$ cat config.mk
export PLATFORM = ihp-sg13g2
export DESIGN_NAME = ex_1
export DESIGN_NICKNAME = d
export VERILOG_FILES = /design/src/rtl/ex_1.sv
export SDC_FILE = /design/constraint.sdc
export NUM_CORES = 1
export LEC_CHECK = 0
export BUFFER_PORTS_ARGS = -buffer_cell sg13g2_buf_4
export CAP_MARGIN = 10
export CORE_MARGIN = 20
export CORE_UTILIZATION = 35
export DETAILED_ROUTE_END_ITERATION = 8
export PLACE_DENSITY_LB_ADDON = 0.15
export RECOVER_POWER = 100
export SLEW_MARGIN = 20
export SYNTH_ARGS = -nofsm -noshare
export SYNTH_HDL_FRONTEND = slang
export SYNTH_SLANG_ARGS = --single-unit
$ cat constraint.sdc
create_clock -name clk -period 2.4 [get_ports clk]
set_clock_uncertainty 0.1 [all_clocks]
set_input_delay 0.12 -clock clk [delete_from_list [all_inputs] [get_ports clk]]
set_output_delay 0.12 -clock clk [all_outputs]
set_load 0.05 [all_outputs]
$ cat src/rtl/ex_1.sv
// ex_1: 16-lamp "flick" light sequencer.
// A flick pulse in idle starts a fixed on/off sweep across the lamp bank.
// Y moves one lamp per clock; there is no prescaler.
// On the edge where Y reaches a phase end pattern, only the state changes
// and Y holds. The next phase takes its first step on the following edge.
// Two kickback points (Y==16'h001F in ST2 and in ST4) sample flick and
// return to the preceding turn-on phase when it is high.
// The state register is brought out on `state` for observation.
// reset_n is active-HIGH; the name is historical.
module ex_1 (
  input  logic        clk,
  input  logic        reset_n,
  input  logic        flick,
  output logic [15:0] Y,
  output logic [2:0]  state
);

  typedef enum logic [2:0] {
    ST0 = 3'd0,
    ST1 = 3'd1,
    ST2 = 3'd2,
    ST3 = 3'd3,
    ST4 = 3'd4,
    ST5 = 3'd5,
    ST6 = 3'd6
  } state_t;

  localparam logic [15:0] ALL_ON   = 16'hFFFF;
  localparam logic [15:0] KICK_PT  = 16'h001F;
  localparam logic [15:0] MID_TOP  = 16'h07FF;
  localparam logic [15:0] LOW_TOP  = 16'h003F;
  localparam logic [15:0] ALL_OFF  = 16'h0000;

  state_t      st;
  logic [15:0] y_on;
  logic [15:0] y_off;

  // Next lamp patterns for a shift-on and a shift-off step.
  always_comb begin
    y_on  = {Y[14:0], 1'b1};
    y_off = {1'b0, Y[15:1]};
  end

  assign state = st;

  // Sequencer: state and lamp vector update together. Phase ends hold Y.
  always_ff @(posedge clk or posedge reset_n) begin
    if (reset_n) begin
      st <= ST0;
      Y  <= ALL_OFF;
    end else begin
      case (st)
        ST0: begin
          Y <= ALL_OFF;
          if (flick) st <= ST1;
        end
        ST1: begin
          if (Y == ALL_ON) st <= ST2;
          else             Y  <= y_on;
        end
        ST2: begin
          if (Y == KICK_PT) st <= flick ? ST1 : ST3;
          else              Y  <= y_off;
        end
        ST3: begin
          if (Y == MID_TOP) st <= ST4;
          else              Y  <= y_on;
        end
        ST4: begin
          if (Y == KICK_PT && flick) st <= ST3;
          else if (Y == ALL_OFF)     st <= ST5;
          else                       Y  <= y_off;
        end
        ST5: begin
          if (Y == LOW_TOP) st <= ST6;
          else              Y  <= y_on;
        end
        ST6: begin
          if (Y == ALL_OFF) st <= ST0;
          else              Y  <= y_off;
        end
        default: begin
          st <= ST0;
          Y  <= ALL_OFF;
        end
      endcase
    end
  end

endmodule

==> results of run 1 <==
[critical path, cell delays in order (launching register included)]
cell      delay (ns)
dfrbpq_1        0.22
nor4_1          0.26
nand4_1         0.27
nor3_1          0.23
a221oi_1        0.12
mux2_1          0.17
[area by class of cell]
class                   count  share of cell area
repair buffers             31               0.109
clock buffers               5              0.0329
inverters                  17              0.0420
flip-flops and latches     19               0.422
clock inverters             1             0.00247
multi-input cells          80               0.392
[per-stage QoR]
step | std cells | util | total power [mW]
finish | 153 | 0.413 | 1.08
global route | 153 | 0.413 | 1.14
CTS | 153 | 0.440 | 1.13
detailed placement | 147 | 0.426 | 0.976
global placement | 147 | 0.426 | 0.977
floorplan | 123 | - | 0.850
[cells in the mapped netlist (4+ instances only)]
master     n
dfrbpq_1  19
a22oi_1   17
inv_1     17
nand3_1    7
a21oi_1    5
and2_1     5
nand2_1    5
nor2_1     5
buf_1      4
nand4_1    4
o21ai_1    4
[power by group through the flow]
stage / Sequential, mW / Combinational [mW] / Clock (mW)
finish: 0.550 / 0.382 / 0.149
detailed placement: 0.559 / 0.416 / 0
global route: 0.557 / 0.414 / 0.167
global placement: 0.558 / 0.419 / 0
floorplan: 0.636 / 0.214 / 0
CTS: 0.554 / 0.418 / 0.154
[placed cells by master, fill, tap and decap left out, types with 2 or more instances in the layout]
cell       n
a21oi_1    5
a221oi_1   2
a22oi_1   17
and2_1     5
and4_1     2
buf_1     29
buf_4      6
dfrbpq_1  19
inv_1     18
mux2_1     3
nand2_1    5
nand2b_1   3
nand3_1    7
nand4_1    4
nor2_1     5
nor2b_1    3
nor3_1     2
nor4_1     4
nor4_2     2
o21ai_1    4
[per-layer routing]
metal	wire length (um)	track usage	share of wire
Metal5	0	0	0
Metal4	81	0	0.021
Metal3	1760	0.0710	0.45
Metal2	2080	0.113	0.53
[logic make-up after synthesis]
group / Yosys count / share of synthesized area
muxes: 3 / 0.0277
and+or+nand+nor: 48 / 0.260
DFF: 19 / 0.473
AOI/OAI and AO/OA: 29 / 0.156
buffers and inverters: 24 / 0.0830
[flip-flops by register name (all words and copies together), names as in the netlist]
signal and cells:
Y 16, state 3
[path summary, 6_finish.rpt]
| path | cells past startpoint | to | startpoint |
|---|---|---|---|
| hold / removal | 5 | state[1] | flick |
| max in group asynchronous | 3 | Y[2] | reset_n |
| setup reg to reg | 5 | Y[4] | Y[12] |
| setup / recovery | 5 | Y[4] | Y[12] |
| min in group asynchronous | 2 | Y[7] | reset_n |
| hold reg to reg | 2 | state[2] | state[2] |
==> impl_metrics.ini, run 1 <==
[placed_design]
dp_hpwl_um = 3100
place_congestion = 0.487
portBuffers = 21
postPlaceCellArea_um2 = 2280
pre_cts_slack_ns = 1.00

[cells_and_area]
nets = 157
fillerInstances = 343
antenna_cells = 0
multiInputGateArea_um2 = 864
stdcell_area_um2 = 2200
drive_above_1_share = 0.0719
area_growth_pct = 12.0
seq_area_um2 = 931

[synth]
ys_top_cells_by_area = dfrbpq_1 (47%), a22oi_1 (9.4%), inv_1 (4.7%)
yosysWarnings = 1
yosysTopAreaCellShare = 0.473
postSynthCellCount = 123
seq_area_frac_synth = 0.473
yosys_register_bits = 19
avgSynthCellArea_um2 = 16.0
synth_ff_type = dfrbpq_1
ys_types = 28
synth_area_leader_cell = dfrbpq_1
syn_area_um2 = 1970
syn_nets = 126

[sta]
min_period_ns = 1.49
fin_ws_ns = 0.905
fin_crit_sh = 0.623
hold_ws_ns = 0.205
worst_pin_slew_ns = 0.301
timing.fmax_ghz = 0.669
setup_viol = 0
drv_fanout = 0
drv_slew = 0
finalHoldViolCount = 0
tns_ns = 0
slew_headroom = 0.880
rsz0062_at_grt = no

[clocking]
h-tree-depth = 2
cts-resized-gates = 0
cts_buffer_depth = 2
cts_setup_buffers = 0
cts_made_buffers = 5
holdBufCountCts = 0
clk_latency_ns = 0.19
tritoncts = done
clk_pin_slew_worst_paths_ns = 0.04
cts.sinks = 19
cts_root_buf = buf_4

[die]
taps = 0
fp.dieH_um = 115
die_area_um2 = 13200
core_um2 = 5340
initial_core_util = 0.368
rows = 19
fp.dieW_um = 115
ios = 22

[power_and_ir_drop]
clockPowerShare = 0.138
power_frac_seq = 0.509
internal_power_uw = 703
p_sw_uw = 378
p_leak_nw = 203
sw_frac_of_total = 0.350
powerDensity_nw_per_um2 = 490
power_frac_comb = 0.353
vdd_ir_drop_max_uv = 3170

[routing]
drc = 0
antenna_left = 0
drtIter0Drc = 97
avgRoutedWirePerCell_um = 25.6
vias = 998
viasPerCell = 6.52
drtPass1Iterations = 4
drt_wl_total_um = 3910

[setup_path]
critical_path_required_ns = 2.37
crit_path_end_kind = register
crit_fanout = 5
crit_arrival_ns = 1.46
r2r_slack_ns = 0.91
cp-start-kind = register
crit_type = reg -> reg

[grt]
grt_pass1_wl_um = 6340
grt_max_degree = 9
grtUsageTotal = 0.0447
grt-ovfl-total = 0
antenna_found_initial = 0
grt_pass1_vias = 1005

[flow_run]
maxCapViolCount = 0

[outcome]
outcome = finished, final reports clean

[min_path]
hold_path_class = in -> reg
Note: power is estimated with default switching activity, not from simulation.
==> run 2, diff against run 1 <==
==> constraint.sdc (replaced) <==
create_clock -name clk -period 1.3 [get_ports clk]
set_clock_uncertainty 0.1 [all_clocks]
set_input_delay 0.065 -clock clk [delete_from_list [all_inputs] [get_ports clk]]
set_output_delay 0.065 -clock clk [all_outputs]
set_load 0.05 [all_outputs]
==> run 2 against run 1 <==
  * Sequential share of layout area down 3.8 points
  * Count of clock-buffer cells in the layout is 2 higher
  * Critical path type unchanged
  * Total power increased by 100%
  * Routed wire length grew 13%
==> impl_metrics.ini, run 2 (same netlist as run 1, synthesis figures left out) <==
[outcome]
outcome = finished, final reports clean

[routing]
drtPass1Iterations = 4
drc = 0
viasPerCell = 5.97
antenna_left = 0
drt_wl_total_um = 4410
vias = 1081
drtIter0Drc = 59
avgRoutedWirePerCell_um = 24.4

[die]
fp.dieH_um = 115
die_area_um2 = 13200
core_um2 = 5340
initial_core_util = 0.368
rows = 19
taps = 0
ios = 22
fp.dieW_um = 115

[cells_and_area]
largest_register_ffs = 16
nets = 183
antenna_cells = 0
final_common_cell = buf_1
drive_above_1_share = 0.160
final_cell_mix = buf_1 (52), inv_1 (18), a22oi_1 (17)
area_growth_pct = 25.5
regMostFlops = Y

[min_path]
hold_path_class = in -> reg
worstHoldStart = flick

[setup_path]
crit_type = reg -> reg
rr_startpoint = Y[0]
crit_fanout = 5
crit_arrival_ns = 1.27
crit_path_end_kind = register
critical_path_required_ns = 1.27
cp_top_family = simple AND/OR/NAND/NOR gates
cp.buffers_inverters = 1
worstPathCellList = and4_2, nand4_1, buf_1, o21ai_1, a22oi_1, mux2_1
cp_slowest_stage_delay_ns = 0.23
crit_start = Y[0]
cp-start-kind = register
slowest_stage = and4_2

[power_and_ir_drop]
vdd_ir_drop_max_uv = 7570
p_leak_nw = 189
powerDensity_nw_per_um2 = 880
p_total_mw = 2.18

[clocking]
holdBufCountCts = 0
cts.sinks = 19
cts_made_buffers = 5
cts_buffer_depth = 2
tritoncts = done
clk_pin_slew_worst_paths_ns = 0.05
clk_latency_ns = 0.19
h-tree-depth = 2
cts_root_buf = buf_4

[grt]
antenna_found_initial = 0
grt-ovfl-total = 0
grt_pass1_wl_um = 6930
grt_pass1_vias = 1118
grt_max_degree = 9
grtUsageTotal = 0.0485

[sta]
finalHoldViolCount = 0
tns_ns = 0
setup_viol = 0
worst_pin_slew_ns = 0.270
slew_headroom = 0.892
timing.fmax_ghz = 0.770
rsz0062_at_grt = yes
fin_crit_sh = 0.998
drv_slew = 0
min_period_ns = 1.30
drv_fanout = 0
hold_ws_ns = 0.158

[placed_design]
portBuffers = 21
place_congestion = 0.489
dp_hpwl_um = 3230

[flow_run]
maxCapViolCount = 0
==> run 2: cell types whose count changed in the layout (fill, tap and decap cells not counted), sizes merged <==
cell,previous run,this run
buf,35,63
==> run 2: metrics by stage <==
| step | worst slack, ns | cell area, um^2 | utilization | cells |
|---|---|---|---|---|
| 6_report | 0.00197 | 2470 | 0.462 | 181 |
| 3_3_place_gp | -0.0189 | 2380 | 0.446 | 159 |
| 5_1_grt | -0.0416 | 2470 | 0.462 | 181 |
| 2_1_floorplan | 0.00964 | 1990 | - | 123 |
| 4_1_cts | 0.000476 | 2490 | 0.466 | 169 |
| 3_5_place_dp | -0.0178 | 2380 | 0.446 | 159 |
==> run 2: final timing paths <==
kind | endpoint | cells past startpoint | slack, ns
setup / recovery | state[0] | 6 | 0.002
hold reg to reg | Y[14] | 2 | 0.23
min in group asynchronous | Y[10] | 2 | 0.21
hold / removal | state[1] | 5 | 0.16
setup reg to reg | state[0] | 6 | 0.002
max in group asynchronous | state[0] | 3 | 0.55
==> run 2: worst min-delay path, cell delays in order <==
cell and delay, ns:
buf_4 0.06, nor2_1 0.06, a21oi_1 0.07, nand3_1 0.04, mux2_1 0.09
==> run 2: cell type report <==
class / instances / area (um^2)
clock buffer: 7 / 87.1
clock inverter: 1 / 5.44
fill: 335 / 2870
inverter: 17 / 92.5
multi-input combinational: 80 / 889
sequential: 19 / 949
timing repair buffer: 57 / 448
==> run 2: power breakdown <==
| group | switching, mW | internal [mW] |
|---|---|---|
| clock | 0.148 | 0.161 |
| sequential | 0.0661 | 0.949 |
| combinational | 0.548 | 0.304 |
==> run 2: repair_timing <==
action,CTS,global route
gates cloned,0,0
pin swaps,3,6
setup endpoints to repair,4,3
resized for setup,0,5
setup buffers,2,12
hold endpoints to repair,0,0
==> run 2: per-layer routing <==
metal / global-route usage / wire length, um / share of wire
Metal4: 0 / 91 / 0.021
Metal3: 0.0789 / 1900 / 0.43
Metal2: 0.120 / 2420 / 0.55
Metal5: 0 / 0 / 0
==> run 3, diff against run 2 <==
--- a/config.mk
+++ b/config.mk
@@ -5,11 +5,11 @@
 export SDC_FILE = /design/constraint.sdc
 export NUM_CORES = 1
 export LEC_CHECK = 0
-export BUFFER_PORTS_ARGS = -buffer_cell sg13g2_buf_4
 export CAP_MARGIN = 10
 export CORE_MARGIN = 20
 export CORE_UTILIZATION = 35
 export DETAILED_ROUTE_END_ITERATION = 8
+export DONT_BUFFER_PORTS = 1
 export PLACE_DENSITY_LB_ADDON = 0.15
 export RECOVER_POWER = 100
 export SLEW_MARGIN = 20
==> run 3 against run 2 <==
  * The flow now finishes with violations (setup timing)
  * First-iteration DRC count rose by 68%
  * Total power shrank 3.4%
  * Combinational power is 9.7% lower
  * Sequential share of layout area up 0.66 points
  * Largest power group unchanged
==> impl_metrics.ini, run 3 (same netlist as run 1, synthesis figures left out) <==
[outcome]
outcome = finished with violations
violations = setup timing

[grt]
antenna_found_initial = 0
grt_max_degree = 9
grtUsageTotal = 0.0480
grt_pass1_vias = 1090
grt-ovfl-total = 0
grt_pass1_wl_um = 6810

[power_and_ir_drop]
p_total_mw = 2.10
p_leak_nw = 190
vdd_ir_drop_max_uv = 5050
powerDensity_nw_per_um2 = 865

[routing]
vias = 1112
drt_wl_total_um = 4470
drtPass1Iterations = 4
avgRoutedWirePerCell_um = 26.0
drtIter0Drc = 99
antenna_left = 0
drc = 0
viasPerCell = 6.47

[clocking]
cts_root_buf = buf_4
cts_buffer_depth = 2
tritoncts = done
h-tree-depth = 2
clk_pin_slew_worst_paths_ns = 0.04
cts_made_buffers = 5
cts.sinks = 19
clk_latency_ns = 0.19

[flow_run]
maxCapViolCount = 0

[die]
ios = 22
die_area_um2 = 13200
initial_core_util = 0.368
core_um2 = 5340
fp.dieH_um = 115
taps = 0
fp.dieW_um = 115
rows = 19

[sta]
slew_headroom = 0.891
fin_ws_ns = -0.0300
drv_fanout = 0
hold_ws_ns = 0.0958
fin_crit_sh = 1.02
drv_slew = 0
timing.fmax_ghz = 0.752
rsz0062_at_grt = yes
finalHoldViolCount = 0
worst_pin_slew_ns = 0.273
setup_viol = 3
min_period_ns = 1.33

[cells_and_area]
final_cell_mix = buf_1 (45), inv_1 (18), a22oi_1 (17)
regMostFlops = Y
largest_register_ffs = 16
drive_above_1_share = 0.174
final_core_util = 0.455
antenna_cells = 0
final_common_cell = buf_1
fillerInstances = 343
fin_cells = 172
nets = 174
area_growth_pct = 23.4

[setup_path]
crit_path_end_kind = register
critical_path_required_ns = 1.28
crit_arrival_ns = 1.31
crit_fanout = 3
cp-start-kind = register
crit_type = reg -> reg

[min_path]
hold_path_class = in -> reg

[placed_design]
place_congestion = 0.487
dp.cells = 154
pre_cts_slack_ns = -0.00659
dp_hpwl_um = 3350
portBuffers = 0
-- run 3: cell types whose count changed in the layout (fill, tap and decap cells not counted), sizes merged --
cell / delta
buf: -9
dlygate4sd2: -1
dlygate4sd3: +1
-- run 3: final timing paths --
| path | from | end | slack [ns] | cells past startpoint |
|---|---|---|---|---|
| max reg2reg | Y[13] | state[1] | -0.03 | 6 |
| min reg2reg | Y[2] | Y[3] | 0.23 | 2 |
| min in group asynchronous | reset_n | Y[6] | 0.36 | 2 |
| max | Y[13] | state[1] | -0.03 | 6 |
| max in group asynchronous | reset_n | Y[2] | 0.40 | 3 |
| min | flick | state[1] | 0.1 | 4 |
-- run 3: layout make-up --
cell class | count | area (um^2) | share of cell area
clock inverters | 1 | 5.44 | 0.00224
inverters | 17 | 92.5 | 0.0381
repair buffers | 48 | 394 | 0.162
clock buffers | 7 | 87.1 | 0.0358
multi-input cells | 80 | 902 | 0.371
flip-flops and latches | 19 | 949 | 0.391
-- run 3: timing repair --
| action | CTS | global route |
|---|---|---|
| setup buffers | 3 | 6 |
| pin swaps | 3 | 10 |
| hold endpoints to repair | 3 | 0 |
| setup endpoints to repair | 2 | 9 |
| gates cloned | 0 | 0 |
| hold buffers | 1 | 0 |
| gates resized for setup | 1 | 9 |
-- run 3: stage by stage --
step	TNS, ns	cell area [um^2]
2_1_floorplan	0	1990
3_3_place_gp	-0.00670	2190
3_5_place_dp	-0.00659	2190
4_1_cts	-0.00352	2330
5_1_grt	-0.223	2430
6_report	-0.0760	2430
-- run 3: layer usage --
layer   part of all wire  vias to the layer above  wire (um)  track usage
Metal1                 -                      559          -            -
Metal3              0.43                       45       1940       0.0747
Metal4             0.042                        0        187      0.00186
Metal2              0.52                      508       2340        0.122
Metal5                 0                        -          0            0
-- run 3: where the power goes --
group / total [mW] / switching, mW / internal (mW)
registers: 1.03 / 0.0802 / 0.949
clock network: 0.303 / 0.142 / 0.161
logic: 0.769 / 0.526 / 0.244
-- run 3: worst max-delay path, stage by stage, from the launching register on --
cell and delay [ns]:
dfrbpq_2 0.20, nor4_2 0.21, nand4_1 0.23, buf_1 0.12, a22oi_1 0.09, a22oi_1 0.11
mux2_1 0.16
